File: config.mk
export PLATFORM = asap7
export DESIGN_NAME = fighter_motion
export DESIGN_NICKNAME = d
export VERILOG_FILES = /design/src/rtl/fighter_motion.sv
export SDC_FILE = /design/constraint.sdc
export NUM_CORES = 1
export LEC_CHECK = 0
export BUFFER_PORTS_ARGS = -buffer_cell BUFx2_ASAP7_75t_R
export CAP_MARGIN = 10
export CORE_MARGIN = 0.5
export CORE_UTILIZATION = 53
export CORNER = BC
export CTS_BUF_LIST = BUFx8_ASAP7_75t_R
export DETAILED_ROUTE_END_ITERATION = 8
export GPL_TIMING_DRIVEN = 0
export HOLD_SLACK_MARGIN = 3.0
export PLACE_DENSITY_LB_ADDON = 0.25
export SYNTH_ARGS = -nofsm -noshare
export SYNTH_HDL_FRONTEND = slang
export SYNTH_SLANG_ARGS = --single-unit
File: constraint.sdc
# times in ps, capacitances in fF
create_clock -name clk -period 345 [get_ports clk]
set_input_delay 51.75 -clock clk [delete_from_list [all_inputs] [get_ports clk]]
set_output_delay 51.75 -clock clk [all_outputs]
set_load 0.5 [all_outputs]
File: src/rtl/fighter_motion.sv
// Per-fighter position controller: synchronised buttons in, registered top-left
// sprite coordinate out, updated once per unfrozen frame tick.
module fighter_motion #(
    parameter int unsigned START_X  = 8,
    parameter int unsigned SPRITE_W = 12,
    parameter int unsigned SPRITE_H = 20,
    parameter int unsigned SCREEN_W = 96,
    parameter int unsigned SCREEN_H = 64,
    parameter int unsigned STEP     = 2,
    parameter int unsigned JUMP_V0  = 6,
    parameter int unsigned GRAVITY  = 1
) (
    input  logic       clk,
    input  logic       rst_n,
    input  logic       frame_tick,
    input  logic       freeze,
    input  logic       btn_left,
    input  logic       btn_right,
    input  logic       btn_jump,
    output logic [7:0] x_pos,
    output logic [7:0] y_pos,
    output logic       airborne,
    output logic [1:0] state
);

    localparam int unsigned GROUND_Y = SCREEN_H - 1 - SPRITE_H;
    localparam int unsigned X_MAX    = SCREEN_W - 1 - SPRITE_W;

    localparam logic [8:0] GroundY9  = 9'(GROUND_Y);
    localparam logic [8:0] XMax9     = 9'(X_MAX);
    localparam logic [8:0] Step9     = 9'(STEP);
    localparam logic [8:0] Grav9     = 9'(GRAVITY);
    localparam logic [8:0] TakeoffY9 = 9'(GROUND_Y - JUMP_V0);
    localparam logic [3:0] Vel0      = 4'(JUMP_V0 - GRAVITY);

    typedef enum logic [1:0] {
        StGround = 2'd0,
        StRise   = 2'd1,
        StFall   = 2'd2
    } state_e;

    // Bit order: {jump, right, left}
    logic [2:0] btn_s1_q, btn_s2_q;
    logic       jump_prev_q, jump_req_q, jump_req_d;
    logic       jump_rise, jump_now;

    state_e     state_q, state_d;
    logic [7:0] x_q, x_d, y_q, y_d;
    logic [3:0] vel_q, vel_d;
    logic       airborne_q;

    logic [8:0] x_ext, y_ext, vel_ext, nv;
    logic       left, right;

    assign left      = btn_s2_q[0];
    assign right     = btn_s2_q[1];
    assign jump_rise = btn_s2_q[2] & ~jump_prev_q;
    assign jump_now  = jump_req_q | jump_rise;
    // A pending request never survives a tick or a freeze.
    assign jump_req_d = (frame_tick || freeze) ? 1'b0 : (jump_req_q | jump_rise);

    always_ff @(posedge clk or negedge rst_n) begin
        if (!rst_n) begin
            btn_s1_q    <= 3'b000;
            btn_s2_q    <= 3'b000;
            jump_prev_q <= 1'b0;
            jump_req_q  <= 1'b0;
        end else begin
            btn_s1_q    <= {btn_jump, btn_right, btn_left};
            btn_s2_q    <= btn_s1_q;
            jump_prev_q <= btn_s2_q[2];
            jump_req_q  <= jump_req_d;
        end
    end

    always_comb begin
        x_ext = {1'b0, x_q};
        x_d   = x_q;
        if (left && !right) begin
            x_d = (x_ext < Step9) ? 8'd0 : 8'(x_ext - Step9);
        end else if (right && !left) begin
            x_d = (x_ext + Step9 > XMax9) ? 8'(XMax9) : 8'(x_ext + Step9);
        end
    end

    always_comb begin
        y_ext   = {1'b0, y_q};
        vel_ext = {5'b00000, vel_q};
        nv      = vel_ext + Grav9;
        state_d = state_q;
        y_d     = y_q;
        vel_d   = vel_q;
        case (state_q)
            StGround: begin
                if (jump_now) begin
                    y_d = 8'(TakeoffY9);
                    if (JUMP_V0 <= GRAVITY) begin
                        state_d = StFall;
                        vel_d   = 4'd0;
                    end else begin
                        state_d = StRise;
                        vel_d   = Vel0;
                    end
                end
            end
            StRise: begin
                if (y_ext < vel_ext) begin
                    state_d = StFall;
                    y_d     = 8'd0;
                    vel_d   = 4'd0;
                end else begin
                    y_d = 8'(y_ext - vel_ext);
                    if (vel_ext <= Grav9) begin
                        state_d = StFall;
                        vel_d   = 4'd0;
                    end else begin
                        vel_d = 4'(vel_ext - Grav9);
                    end
                end
            end
            StFall: begin
                if (y_ext + nv >= GroundY9) begin
                    state_d = StGround;
                    y_d     = 8'(GroundY9);
                    vel_d   = 4'd0;
                end else begin
                    y_d   = 8'(y_ext + nv);
                    vel_d = (nv > 9'd15) ? 4'hf : nv[3:0];
                end
            end
            default: begin
                state_d = StGround;
                y_d     = 8'(GroundY9);
                vel_d   = 4'd0;
            end
        endcase
    end

    always_ff @(posedge clk or negedge rst_n) begin
        if (!rst_n) begin
            state_q    <= StGround;
            x_q        <= 8'(START_X);
            y_q        <= 8'(GroundY9);
            vel_q      <= 4'd0;
            airborne_q <= 1'b0;
        end else if (frame_tick && !freeze) begin
            state_q    <= state_d;
            x_q        <= x_d;
            y_q        <= y_d;
            vel_q      <= vel_d;
            airborne_q <= (state_d != StGround);
        end
    end

    assign x_pos    = x_q;
    assign y_pos    = y_q;
    assign airborne = airborne_q;
    assign state    = state_q;

endmodule

# Yosys cells after proc, flatten, opt, wreduce, memory -nomap -nowiden
# Index checks and enable logic that the tools add are counted.
[word_totals]
register_bits = 31
word_cells = 59
[classes]
n_addsub = 6
n_lt_le_gt_ge = 6
eq_ne = 3
mux = 20
bitwise = 3
reduce_logical = 12
[ops]
columns = ["op", "count"]
rows = [
  ["$mux 8", 7],
  ["$pmux 8 s3", 1],
  ["$mux 4", 5],
  ["$pmux 4 s3", 1],
  ["$add 8x2->9 const B", 1],
  ["$add 8x5->9", 1],
  ["$ge 9x6->1 const B", 1],
  ["$gt 9x7->1 const B", 1],
  ["$lt 8x2->1 const B", 1],
  ["$lt 8x4->1", 1],
  ["$mux 2", 4],
  ["$sub 8x2->8 const B", 1],
  ["$sub 8x4->8", 1],
  ["$pmux 2 s3", 1],
  ["$add 4x1->5 const B", 1],
  ["$gt 5x4->1 const B", 1],
  ["$le 4x1->1 const B", 1],
  ["$reduce_and 2->1", 2],
  ["$reduce_bool 2->1", 2],
  ["$sub 4x1->4 const B", 1],
  ["$logic_and 1x1->1", 3],
  ["$logic_not 1->1", 3],
  ["$eq 2x1->1 const B", 1],
  ["$eq 2x2->1 const B", 1],
  ["7 further kinds", 7],
]

# Logic depth before layout (Yosys ltp)
# Gate-level depths: netlist (run 1).
[depth]
depth_word = 6
ltp_mapped = 15

# Worst setup path after synthesis (run 1)
# Ideal clock, no wire load.
[synth_timing]
path_type = "reg2reg"
startpoint = "register vel_q[0]"
endpoint = "register vel_q[1]"
arrival_ps = 334.5
required_time_ps = 339.4
slack_ps = 4.9
path_stages_with_launch = 16
n_path_buf = 2
path_cell_list = "DFFASRHQNx1 > BUFx6f > BUFx2 > INVx1 > AND2x2 > FAx1 > INVx1 > FAx1 > FAx1 > AND3x1 > AND3x1 > OR2x2 > NOR2x1 > AND3x1 > AO221x1 > OR3x2"
[synth_between]
elab_chain_cells = 5
[synth_lines]
columns = ["item", "line", "source"]
rows = [
  ["start: declaration", "49", "logic [3:0] vel_q, vel_d;"],
  ["start signal: assignment", "150", "vel_q <= vel_d;"],
  ["$add 4x1->5", "89", "nv = vel_ext + Grav9;"],
  ["$add 8x5->9 or $gt 5x4->1 (tied branches)", "n/a", ""],
  ["$ge 9x6->1 or $mux 4 (tied branches)", "122, 128", ""],
  ["$mux 4", "122", "if (y_ext + nv >= GroundY9) begin"],
  ["$pmux 4 s3 (*)", "93", "case (state_q)"],
]
# Every way passes the cells marked *; elsewhere a longest branch is shown, timed or not.
# A chain may end at the register's enable or synchronous reset.

# Worst setup path after layout (run 1)
[layout_timing]
startpoint = "register y_q[1], in the netlist y_pos[1]"
endpoint = "register vel_q[1]"
[layout_between]
elab_chain_cells = 4
[layout_lines]
columns = ["item", "line", "source"]
rows = [
  ["start: declaration", "48", "logic [7:0] x_q, x_d, y_q, y_d;"],
  ["start signal: assignment", "143", "y_q <= 8'(GroundY9);"],
  ["start signal: assignment", "149", "y_q <= y_d;"],
  ["$add 8x5->9", "n/a", ""],
  ["$ge 9x6->1", "122", ""],
  ["$mux 4", "122", ""],
  ["$pmux 4 s3 (*)", "93", ""],
]
# Marks and branches as above.

==> flow_results.org, run 1 <==
** Outcome
- The flow ran to the end, and the final reports show no timing, DRC or antenna violations.

** Critical path
- Delay contributed by the slowest stage of the critical path :: 45 ps
- Worst Path Max Fanout :: 10
- Worst Path Buf+Inv :: 3
- Critical path startpoint category :: flip-flop
- Cell breakdown of the critical path :: BUFx3 > AO21x2 > AO221x1 > INVx1 > FAx1 > XNOR2x2 > XNOR2x1 > XNOR2x2 > AO221x1 > AND4x1 > BUFx6f > OA211x2 > OR3x2
- Start-to-end type of the worst setup path :: reg2reg
- Worst Path Arrival :: 367 ps
- STA puts the critical path data required time at 377 ps.
- The slowest stage of the critical path is the DFFASRHQNx1 cell.
- Critical Path Sink Type :: flip-flop
- Grouping stages by cell kind, the critical path spends the most delay in compound AO/OA/AOI/OAI gates.

** STA
- For the pin with the worst max-slew slack, the measured transition is 110 ps.
- Dividing the final minimum period by the clock period gives 97.0%.
- Based on the critical path, the design can be clocked at up to 2.99 GHz.
- RSZ-0062 raised after global routing :: false
- The count of pins over their slew limit came to 0.
- Crit path setup slack, layout :: 10.3 ps
- Final setup skew :: 2.25 ps
- The worst pin sits at a relative slew slack of 65.7%.
- The routed design could run at a clock period as short as 335 ps.
- The total count of hold-check failures in the final report came to 0.
- Setup violations remaining at the end of the flow were counted as 0.

** Global routing
- Entering global routing, the biggest net connects 32 pins.
- GRT Util Overall :: 10.0%
- First-pass GRT wire length :: 1030 um
- Via count of the first global-routing pass :: 2334
- Gr ovfl total :: 0

** Synth
- Top post-synthesis cells by count :: INVx1 (39), DFFASRHQNx1 (31), AO21x1 (21), OA21x2 (17)
- A synthesized cell averages 0.132 sq um.
- For this run, the number of Yosys warnings is 1.
- Leading post-synthesis cells by cell area :: DFFASRHQNx1 (34%), AO21x1 (5.3%), OA21x2 (5.0%)
- Proportion of netlist area held by the largest area contributor :: 34.0%
- Count of state elements after synthesis :: 31
- Among all flip-flop cells after synthesis, the most frequent one is DFFASRHQNx1.
- Netlist area before placement :: 34.5 sq um
- By instance count, the leading cell after synthesis is INVx1.
- After synthesis, the share of flip-flops with an asynchronous set or reset is 100%.
- Summed over all instances, the cell type with the most area after synthesis is DFFASRHQNx1.
- In the synthesized netlist, the number of instances is 262.
- After synthesis, the netlist uses 37 different library cells.
- Share of the yosys chip area belonging to registers :: 34.0%

** Floorplan
- The die is 9.07 um tall.
- Effective utilization at floorplan :: 55.2%
- Std-Cell Rows :: 29
- Floorplan Core Area :: 62.6 sq um
- Die footprint :: 82.3 sq um
- IO Pins :: 26
- The floorplan step set the die width to 9.07 um.

** Pwr
- The worst-case IR drop observed on VDD is 5940 uV.
- Static power due to leakage :: 0.0217 uW
- Cell Pwr Density :: 27700 mW/mm^2
- Overall power of the completed layout :: 1130 uW

** CTS
- The clock passes through at most 2 buffers.
- Clock tree from TritonCTS :: built
- Number of buffers inserted for hold repair after clock tree synthesis :: 0
- CTS Buf Count :: 5
- CTS clock-pin slew for the worst setup and hold paths :: 13 ps
- CTS Sinks :: 31
- Buffer type at the clock tree root :: BUFx8
- The clock reaches the later pin of the worst-skew pair after 36 ps.
- The H-tree generated during clock tree synthesis spans 2 levels.

** Layout
- From synthesis to final layout, the design area changed by 18.1%.
- The finished cells cover 40.8 sq um.
- Final net count :: 337
- Share of final-layout standard cells stronger than drive strength 1 :: 33.9%
- 0 antenna diodes ended up in the layout.

** Placed design
- Final estimated routing congestion in global placement :: 0.547
- Input/output buffers :: 25
- Sum of net half-perimeters after detailed placement :: 469 um
- Place WS :: -16.5 ps
- Once placement finished, the instance area stood at 39.4 sq um.

** Routing
- Across all layers, the routed design uses 2585 vias.
- After detailed routing, the average wire length per cell comes to 1.61 um.
- Post-detailed-route DRC marker count :: 0
- Vias per cell :: 6.71
- Total Wirelength :: 618 um
- After the first detailed-routing iteration, the DRC count stood at 38.
- Once detail routing completed, the nets flagged for antenna violations numbered 0.
- The pre-antenna-repair detailed-routing pass consisted of 4 iterations.

** Run
- # Max-Cap Violations :: 0

** Min path
- The min-delay analysis places its worst path in the category in2reg.
==> logic make-up (layout without fill, tap and decap cells) <==
family,Yosys count,count (layout),share of synthesized area [%]
and+or+nand+nor,77,77,20.5
other,1,31,0.127
xor gates and xnor gates,10,10,4.69
adders and majority gates,4,4,2.36
AOI/OAI and AO/OA,85,85,29.1
buffers and inverters,54,89,9.16
DFF,31,31,34.0
==> registers in the layout, indices dropped and copies added (netlist names) <==
name,cells
jump_req_q,1
y_pos,8
jump_prev_q,1
x_pos,8
btn_s1_q,3
state,2
airborne,1
vel_q,4
btn_s2_q,3
==> cell type report <==
cell class / instances / area [sq um]
clock buffer: 5 / 0.875
sequential: 31 / 11.8
multi-input combinational: 176 / 19.6
fill: 385 / 21.8
clock inverter: 3 / 0.277
timing repair buffer: 28 / 2.08
tap: 58 / 1.69
buffer: 14 / 1.39
inverter: 39 / 1.71
tie: 31 / 1.36
==> placed cells by master (no fill, tap or decap), types with 3 or more instances in the layout <==
cell         count
INVx1           39
BUFx2           32
DFFASRHQNx1     31
TIEHIx1         31
AO21x1          20
OA21x2          17
AND2x2          14
AND3x1          14
OR3x1           13
AOI21x1         11
NAND2x1          9
XNOR2x2          7
AO221x1          7
NOR2x1           7
OR2x2            7
AOI22x1          6
OA211x2          6
BUFx3            5
OAI21x1          5
BUFx8            5
BUFx6f           4
AND4x1           4
FAx1             4
OR4x1            3
OAI22x1          3
==> worst paths after layout <==
check                       startpoint          end  slack (ps)  cells after the start
setup / recovery              y_pos[1]     vel_q[1]          10                     13
hold / removal                btn_left  btn_s1_q[0]          13                      1
setup reg to reg              y_pos[1]     vel_q[1]          10                     13
hold reg to reg            btn_s1_q[0]  btn_s2_q[0]          32                      1
max in group asynchronous        rst_n     y_pos[3]         262                      1
min in group asynchronous        rst_n   jump_req_q          31                      1
==> power breakdown <==
group	switching [uW]	internal, uW
registers	50.3	185
clock network	58.7	71.3
logic	383	379
total	492	636
==> routing by layer <==
metal | part of all wire, % | global-route usage, % | vias to the layer above | routed length (um)
M3 | 49 | 19.1 | 142 | 304
M6 | 0 | 0 | 0 | 0
M4 | 8.4 | 2.44 | 19 | 52
M2 | 40 | 25.0 | 1433 | 246
M5 | 2.3 | 2.59 | 0 | 14
M1 | - | - | 991 | -
M7 | 0 | 0 | - | 0
==> per-stage QoR <==
| stage | hold slack [ps] | setup TNS [ps] | utilization [%] | cells |
|---|---|---|---|---|
| 2_1_floorplan | 26.0 | 0 | - | 292 |
| 3_5_place_dp | 31.5 | -22.9 | 62.9 | 375 |
| 6_report | 12.9 | 0 | 65.1 | 385 |
| 5_1_grt | 13.0 | 0 | 65.1 | 385 |
| 3_3_place_gp | 31.2 | -14.6 | 62.9 | 375 |
| 4_1_cts | 13.7 | 0 | 64.8 | 383 |
==> what timing repair did <==
item                                    in CTS  in global routing
pin swaps                                    3                  1
endpoints found under the setup margin       5                  3
setup buffers                                1                  2
resized for setup                            1                  1
(Power assumes the default switching activity.)
==> run 2: changes to the inputs <==
--- a/config.mk
+++ b/config.mk
@@ -5,10 +5,13 @@
 export SDC_FILE = /design/constraint.sdc
 export NUM_CORES = 1
 export LEC_CHECK = 0
+export ABC_AREA = 1
 export BUFFER_PORTS_ARGS = -buffer_cell BUFx2_ASAP7_75t_R
 export CAP_MARGIN = 10
+export CELL_PAD_IN_SITES_DETAIL_PLACEMENT = 0
+export CELL_PAD_IN_SITES_GLOBAL_PLACEMENT = 2
 export CORE_MARGIN = 0.5
-export CORE_UTILIZATION = 53
+export CORE_UTILIZATION = 36
 export CORNER = BC
 export CTS_BUF_LIST = BUFx8_ASAP7_75t_R
 export DETAILED_ROUTE_END_ITERATION = 8
==> run 2 against run 1 <==
Compared with the run above: wire length increased by 4.5%; cell count up 7.8%; register-to-register slack better by 9.9 ps; core utilization fell by 21 points; largest power group unchanged; highest routed layer unchanged.
==> flow_results.org, run 2 <==
** Outcome
- Outcome :: complete, no violations (unchanged)

** Routing
- The mean routed wirelength per cell came to 1.56 um (was 1.61 um).
- Detailed router's first-iteration violation count :: 23 (was 38)
- The length of routed M3 wiring came to 313 um (was 304 um).
- The routed length on M4 came to 25 um (was 52 um).
- The count of antenna-violating nets left after detailed routing was 0 (unchanged).
- The vias per cell was 5.80 (was 6.71).
- The routed via count is 2406 (was 2585).
- Total Wirelength :: 646 um (was 618 um)
- The iteration count of the initial detailed-routing pass came to 5 (was 4).
- Post-detailed-route DRC marker count :: 0 (unchanged)
- The M2 wire length is 292 um (was 246 um).

** Synth
- Unique cell type count in the Yosys netlist :: 32 (was 37)
- The synthesized area was 35.4 sq um (was 34.5 sq um).
- Proportion of netlist area held by the largest area contributor :: 33.2% (was 34.0%)
- Leading post-synthesis cells by cell area :: DFFASRHQNx1 (33%), AOI21x1 (7.3%), NAND2x1 (7.2%) (was DFFASRHQNx1 (34%), AO21x1 (5.3%), OA21x2 (5.0%))
- The most instantiated library cell after synthesis was INVx1 (unchanged).
- Top post-synthesis cells by count: INVx1 (47), DFFASRHQNx1 (31), NAND2x1 (29), NOR2x1 (29), AOI21x1 (22) (was INVx1 (39), DFFASRHQNx1 (31), AO21x1 (21), OA21x2 (17)).
- Count of state elements after synthesis :: 31 (unchanged)
- Total of warnings raised by yosys :: 1 (unchanged)
- Synthesized area per cell :: 0.127 sq um (was 0.132 sq um)
- Share of the yosys chip area belonging to registers :: 33.2% (was 34.0%)
- The library cell occupying the most area in the post-synthesis netlist is DFFASRHQNx1 (unchanged).
- Post-synthesis async set-or-reset flop share :: 100% (unchanged)
- The gate count after technology mapping was 279 (was 262).
- Main synth FF type :: DFFASRHQNx1 (unchanged)

** Floorplan
- The die span in y was 10.9 um (was 9.07 um).
- The core outline area was 95.5 sq um (was 62.6 sq um).
- The total number of placement rows is 36 (was 29).
- IO Pins :: 26 (unchanged)
- Die footprint :: 119 sq um (was 82.3 sq um)
- X dimension of the die :: 10.9 um (was 9.07 um)
- The effective utilization at floorplan was 37.0% (was 55.2%).

** Run
- The number of max-cap violations came to 0 (unchanged).

** CTS
- The number of sinks handled by clock tree synthesis is 31 (unchanged).
- Level count of the clock H-tree :: 2 (unchanged)
- Clock tree from TritonCTS :: built (unchanged)
- CTS Buf Count :: 5 (unchanged)
- The worst-case clock buffer depth is 2 (unchanged).
- Number of buffers inserted for hold repair after clock tree synthesis :: 0 (unchanged)
- The clock transition at the registers of the reported paths came to 11 ps (was 13 ps).
- The buffer type at the clock tree root is BUFx8 (unchanged).
- The worst-skew pair later-pin latency was 36 ps (about the same).

** STA
- The final sum of negative setup slack was 0 ps (unchanged).
- The final clock period utilization by the worst path is 94.1% (was 97.0%).
- Max frequency :: 3.08 GHz (was 2.99 GHz)
- The worst hold slack across all endpoints came to 14.5 ps (was 12.9 ps).
- The final worst setup slack was 20.2 ps (was 10.3 ps).
- The worst setup skew after layout is 1.60 ps (was 2.25 ps).
- The clock period minus worst slack is 325 ps (was 335 ps).
- The worst slew margin relative to its limit is 63.9% (was 65.7%).
- Worst-Margin Slew :: 116 ps (was 110 ps)
- Setup violators final :: 0 (unchanged)
- RSZ-0062 raised after global routing :: false (unchanged)
- Number of pins exceeding their max-slew limit in the final report :: 0 (unchanged)
- The total count of hold-check failures in the final report came to 0 (unchanged).

** Layout
- Multi-input gate area :: 20.6 sq um (was 19.6 sq um)
- Area taken by flip-flops and latches :: 11.8 sq um (unchanged)
- The leading cell type in the layout, fill and taps excluded was INVx1 (unchanged).
- The post-layout net count came to 354 (was 337).
- Fill count :: 540 (was 385)
- The synthesis-to-finish area growth is 18.6% (was 18.1%).
- Leading cell types in the layout, fill and taps excluded: INVx1 (46), DFFASRHQNx1 (31), TIEHIx1 (31), NAND2x1 (29) (was INVx1 (39), BUFx2 (32), DFFASRHQNx1 (31), TIEHIx1 (31), AO21x1 (20)).
- The fraction of final layout cells with drive strength greater than 1 came to 30.0% (was 33.9%).
- The final design area excluding fillers was 42.0 sq um (was 40.8 sq um).
- The final antenna diode count came to 0 (unchanged).

** Pwr
- Static power due to leakage :: 0.0224 uW (was 0.0217 uW)
- The clock share of power came to 10.4% (was 11.5%).
- Cell Pwr Density :: 29600 mW/mm^2 (was 27700 mW/mm^2)
- The share of power burned in combinational logic is 70.5% (was 67.6%).
- The total design power is 1240 uW (was 1130 uW).
- The reported net switching power is 595 uW (was 492 uW).
- The internal power consumption came to 646 uW (was 636 uW).
- The share of total power consumed by net switching came to 48.0% (was 43.7%).
- Max IR drop VDD :: 4950 uV (was 5940 uV)
- The share of total power in sequential cells was 19.1% (was 20.9%).

** Critical path
- Cell breakdown of the critical path :: INVx1 > NOR2x1 > FAx1 > INVx1 > FAx1 > FAx1 > AND3x1 > AND3x1 > NOR2x1 > INVx2 > NOR2x2 > AO21x1 > NAND2x1 > OA21x2 > OAI21x1 (was BUFx3 > AO21x2 > AO221x1 > INVx1 > FAx1 > XNOR2x2 > XNOR2x1 > XNOR2x2 > AO221x1 > AND4x1 > BUFx6f > OA211x2 > OR3x2)
- The critical-path maximum fanout is 6 (was 10).
- Start-to-end type of the worst setup path :: reg2reg (unchanged)
- Worst Path Buf+Inv :: 3 (unchanged)
- The delay of the slowest cell on the worst path is 50 ps (was 45 ps).
- Critical path startpoint category :: flip-flop (unchanged)
- Worst Path Arrival :: 355 ps (was 367 ps)
- The required arrival time at the worst endpoint came to 376 ps (was 377 ps).
- The kind of end point of the critical path is a flip-flop (unchanged).
- The dominant delay contributor by cell family on the critical path was simple AND/OR/NAND/NOR gates (was compound AO/OA/AOI/OAI gates).
- The cell type of the slowest stage on the worst timing path is DFFASRHQNx1 (unchanged).
- Most frequent cell on the critical path :: FAx1

** Min path
- Worst hold path type :: in2reg (unchanged)

** Placed design
- Area post-placement :: 40.6 sq um (was 39.4 sq um)
- Sum of net half-perimeters after detailed placement :: 507 um (was 469 um)
- Place WS :: 5.05 ps (was -16.5 ps)
- The last weighted congestion value of the routability-driven placer is 0.503 (was 0.547).
- The quantity of I/O buffers inserted on ports came to 25 (unchanged).

** Global routing
- First-pass GRT wire length :: 1100 um (was 1030 um)
- Pin count of the biggest net entering global routing :: 32 (unchanged)
- Gr ovfl total :: 0 (unchanged)
- Via count of the first global-routing pass :: 2312 (was 2334)
- The total global-route track usage came to 7.10% (was 10.0%).
==> run 2: changes by cell type in the layout (fill, tap and decap cells not counted), moves of 8 or more <==
cell / change
OR3x1: -13
AOI21x1: +11
OAI21x1: +11
NOR2x1: +21
XOR2x2: +8
NAND2x1: +20
==> run 2: kinds of logic after synthesis <==
logic type	synth area share, %
buffers and inverters	8.61
XOR/XNOR	5.93
AND/OR/NAND/NOR	25.5
flip-flops	33.2
adder cells (fa/ha/maj)	2.68
AO/OA/AOI/OAI	23.9
other	0.124
==> run 2: through the flow <==
stage / util (%) / cells
4_1_cts: 43.7 / 413
3_3_place_gp: 42.5 / 406
6_report: 43.9 / 415
3_5_place_dp: 42.5 / 406
5_1_grt: 43.9 / 415
2_1_floorplan: - / 309
==> run 2: power groups by stage <==
| stage | clock network (uW) | logic, uW | registers [uW] |
|---|---|---|---|
| after CTS | 130 | 871 | 238 |
| after global placement | 0 | 869 | 240 |
| after global routing | 134 | 925 | 241 |
| after detailed placement | 0 | 869 | 240 |
| final | 129 | 876 | 237 |
| after floorplan | 0 | 766 | 235 |
==> run 2: final cells by class <==
| class | count | share of cell area (%) |
|---|---|---|
| flip-flops and latches | 31 | 28.0 |
| repair buffers | 27 | 4.76 |
| well taps | 72 | 5.00 |
| multi-input cells | 190 | 49.1 |
| clock inverters | 1 | 0.139 |
| plain buffers | 7 | 1.77 |
| clock buffers | 6 | 2.50 |
| inverters | 50 | 5.52 |
| tie cells | 31 | 3.23 |
==> run 2: worst paths after layout <==
| kind | startpoint | to | slack, ps | depth (start not counted) |
|---|---|---|---|---|
| hold / removal | btn_jump | btn_s1_q[2] | 15 | 1 |
| setup / recovery | y_pos[0] | airborne | 20 | 15 |
| hold reg to reg | btn_s1_q[2] | btn_s2_q[2] | 32 | 1 |
| setup reg to reg | y_pos[0] | airborne | 20 | 15 |
| min in group asynchronous | rst_n | y_pos[2] | 35 | 1 |
| max in group asynchronous | rst_n | y_pos[0] | 259 | 1 |
==> run 2: metal layers <==
metal,GRT usage [%],part of all wire (%)
M6,0,0
M4,1.74,3.9
M3,13.8,48
M7,0,0
M5,1.56,2.2
M2,17.5,45
==> run 2: what timing repair did <==
item | CTS | global route
resized for setup | 0 | 2
setup buffers | 0 | 2
setup endpoints to repair | 0 | 1
==> run 3: changes to the inputs <==
==> constraint.sdc (replaced) <==
# times in ps, capacitances in fF
create_clock -name clk -period 265 [get_ports clk]
set_input_delay 39.75 -clock clk [delete_from_list [all_inputs] [get_ports clk]]
set_output_delay 39.75 -clock clk [all_outputs]
set_load 0.5 [all_outputs]
==> run 3 against run 2 <==
Compared with the run above: the run now ends with setup timing unresolved; maximum frequency grew 11%; first-iteration DRC count grew 70%; core utilization grew 3.0 points; clock skew increased by 0.15 ps; sequential power grew 28%; cell count rose by 5.8%; largest cell class unchanged.
==> flow_results.org, run 3 (same netlist as run 2, synthesis figures left out) <==
** Outcome
- Outcome: finished, violations left (was complete, no violations).
- The final reports fail on setup timing.

** CTS
- The deepest level of the CTS H-tree is 2 (unchanged).
- The clock tree from TritonCTS was built (unchanged).
- CTS Sinks :: 31 (unchanged)
- CTS Buf Count :: 5 (unchanged)
- The worst-case clock buffer depth came to 2 (unchanged).
- The worst-skew pair later-pin latency was 36 ps (about the same).
- Buffer type at the clock tree root :: BUFx8 (unchanged)
- CTS clock-pin slew for the worst setup and hold paths :: 11 ps (about the same)

** STA
- Crit path setup slack, layout :: -26.8 ps (was 20.2 ps)
- The final clock period utilization by the worst path is 110% (was 94.1%).
- RSZ-0062 raised after global routing :: true (was false)
- The number of setup violations in the final report was 13 (was 0).
- The worst slew margin relative to its limit was 65.6% (was 63.9%).
- Number of pins exceeding their max-slew limit in the final report :: 0 (unchanged)
- Setup TNS Final :: -232 ps (was 0 ps)
- Final number of hold-violating endpoints :: 0 (unchanged)
- The worst setup skew after layout came to 1.75 ps (was 1.60 ps).
- The transition at the pin with the smallest max-transition slack came to 110 ps (was 116 ps).
- The clock period minus worst slack is 292 ps (was 325 ps).
- The maximum operating frequency was 3.43 GHz (was 3.08 GHz).

** Min path
- Worst hold path type :: in2reg (unchanged)
- The cell count of the worst hold path came to 2 (was 1).
- The worst min-delay path startpoint was btn_right (was btn_jump).
- The end point of the worst hold path was btn_s1_q[1] (was btn_s1_q[2]).

** Critical path
- End of the worst register-to-register path :: airborne (unchanged)
- Worst-case reg-to-reg path depth :: 15 (unchanged)
- The cell type of the slowest stage on the worst timing path is DFFASRHQNx1 (unchanged).
- The required arrival time at the worst endpoint was 296 ps (was 376 ps).
- Worst reg2reg path startpoint :: vel_q[1] (was y_pos[0])
- Top delay family on crit path :: simple AND/OR/NAND/NOR gates (unchanged)
- Critical Path Sink Type :: flip-flop (unchanged)
- Cell breakdown of the critical path: BUFx6f > INVx3 > FAx1 > INVx1 > FAx1 > FAx1 > AND3x1 > AND3x1 > NOR2x1 > INVx2 > NOR2x2 > AO21x1 > NAND2x1 > OA21x2 > OAI21x1 (was INVx1 > NOR2x1 > FAx1 > INVx1 > FAx1 > FAx1 > AND3x1 > AND3x1 > NOR2x1 > INVx2 > NOR2x2 > AO21x1 > NAND2x1 > OA21x2 > OAI21x1).
- The buffers plus inverters on the worst setup path came to 4 (was 3).
- The worst setup slack for register-to-register paths was -27 ps (was 20 ps).
- The type of element launching the critical path was a flip-flop (unchanged).
- Worst Path Arrival :: 323 ps (was 355 ps)
- The most numerous cell on the critical path is FAx1 (unchanged).
- Delay contributed by the slowest stage of the critical path :: 42 ps (was 50 ps)
- The critical-path maximum fanout was 3 (was 6).
- The critical path class was reg2reg (unchanged).

** Layout
- Most frequent standard cell in the layout excluding fill and tap cells :: INVx1 (unchanged)
- Leading cell types in the layout, fill and taps excluded :: INVx1 (44), BUFx2 (31), DFFASRHQNx1 (31), TIEHIx1 (31), NOR2x1 (26) (was INVx1 (46), DFFASRHQNx1 (31), TIEHIx1 (31), NAND2x1 (29))
- The count of filler cells inserted in the layout was 544 (was 540).
- Area added between synthesis and finish :: 26.7% (was 18.6%)
- Antenna cell count :: 0 (unchanged)
- The post-layout net count came to 377 (was 354).
- The fraction of final layout cells with drive strength greater than 1 came to 37.9% (was 30.0%).

** Global routing
- Pin count of the biggest net entering global routing :: 32 (unchanged)
- Grt M4 use :: 1.81% (was 1.74%)
- The via count of the first global-routing pass is 2443 (was 2312).
- Global-route track usage on M2 :: 19.0% (was 17.5%)
- The M3 track demand over resource is 14.0% (was 13.8%).
- First-pass GRT wire length :: 1150 um (was 1100 um)
- The total global-route track usage is 7.44% (was 7.10%).
- The overflow left after global routing came to 0 (unchanged).
- The global-route layer with the greatest usage is M2 (unchanged).

** Routing
- The M2 wire length is 317 um (was 292 um).
- Vias per cell :: 5.79 (was 5.80)
- Final ANT Viol Nets :: 0 (unchanged)
- Post-detailed-route DRC marker count :: 0 (unchanged)
- DR vias :: 2543 (was 2406)
- Total Wirelength :: 672 um (was 646 um)
- M3 wire length :: 317 um (was 313 um)
- M4 wire length :: 25 um (unchanged)
- The number of DRC markers after the initial detailed-route iteration was 39 (was 23).
- The mean routed wirelength per cell came to 1.53 um (was 1.56 um).
- Number of iterations in the first detailed-routing pass :: 2 (was 5)

** Floorplan
- Die H :: 10.9 um (unchanged)
- The total number of placement rows came to 36 (unchanged).
- Die footprint :: 119 sq um (unchanged)
- The chip width was 10.9 um (unchanged).
- Effective utilization at floorplan :: 37.0% (unchanged)
- The number of I/O pins came to 26 (unchanged).
- Floorplan Core Area :: 95.5 sq um (unchanged)

** Pwr
- The internal power consumption came to 953 uW (was 646 uW).
- Relative contribution of sequential cells to total power :: 16.9% (was 19.1%)
- The share of power burned in combinational logic came to 73.4% (was 70.5%).
- Max IR drop VDD :: 9080 uV (was 4950 uV)
- Cell Pwr Density :: 40200 mW/mm^2 (was 29600 mW/mm^2)
- Proportion of total power due to net switching :: 47.1% (was 48.0%)
- The reported net switching power is 848 uW (was 595 uW).
- The leakage power is 0.0252 uW (was 0.0224 uW).
- Overall power of the completed layout :: 1800 uW (was 1240 uW)
- Clock network power share :: 9.7% (was 10.4%)

** Placed design
- Input/output buffers :: 25 (unchanged)
- Sum of net half-perimeters after detailed placement :: 511 um (was 507 um)
- The last weighted congestion value of the routability-driven placer is 0.541 (was 0.503).

** Run
- # Max-Cap Violations :: 0 (unchanged)
-- run 3: layer usage --
metal,vias up,share of wire [%]
M1,1010,-
M6,0,0
M3,70,47
M2,1445,47
M7,-,0
M5,0,1.8
M4,18,3.7
-- run 3: timing repair --
item / 4_1_cts / 5_1_grt
setup buffers: 20 / 3
endpoints found under the hold margin: 3 / 0
pin swaps: 17 / 10
gates resized for setup: 8 / 1
gates cloned: 0 / 0
setup endpoints to repair: 13 / 13
hold buffers: 3 / 0
-- run 3: how the worst max path moves through the flow --
stage,start,endpoint,slack (ps),cells after the start
floorplan,y_pos[0],airborne,-34,15
global placement,y_pos[0],airborne,-63,15
detailed placement,y_pos[0],airborne,-61,15
CTS,vel_q[0],airborne,-29,15
global route,vel_q[0],airborne,-39,15
finish,vel_q[1],airborne,-27,15
-- run 3: metrics by stage --
| stage | cell area (sq um) | util, % | hold WS, ps | cells | setup WS [ps] |
|---|---|---|---|---|---|
| finish | 44.8 | 46.9 | 14.4 | 439 | -26.8 |
| global route | 44.8 | 46.9 | 12.1 | 439 | -39.2 |
| CTS | 44.6 | 46.7 | 14.0 | 437 | -29.3 |
| detailed placement | 40.9 | 42.9 | 31.5 | 406 | -60.9 |
| global placement | 40.9 | 42.9 | 30.9 | 406 | -62.7 |
| floorplan | 37.0 | - | 14.0 | 309 | -34.4 |
-- run 3: cell type report --
cell class,count,area (sq um),share of cell area [%]
tie,31,1.36,3.02
clock buffer,6,1.05,2.34
timing repair buffer,50,4.17,9.30
inverter,50,2.35,5.24
clock inverter,2,0.131,0.293
buffer,7,0.744,1.66
tap,72,2.10,4.68
multi-input combinational,190,21.2,47.3
sequential,31,11.8,26.2
-- run 3: power groups by stage --
stage	Sequential [uW]	Clock, uW	Combinational (uW)
2_1_floorplan	305	0	1020
3_3_place_gp	314	0	1150
3_5_place_dp	314	0	1150
4_1_cts	305	176	1320
5_1_grt	309	182	1390
6_report	304	174	1320
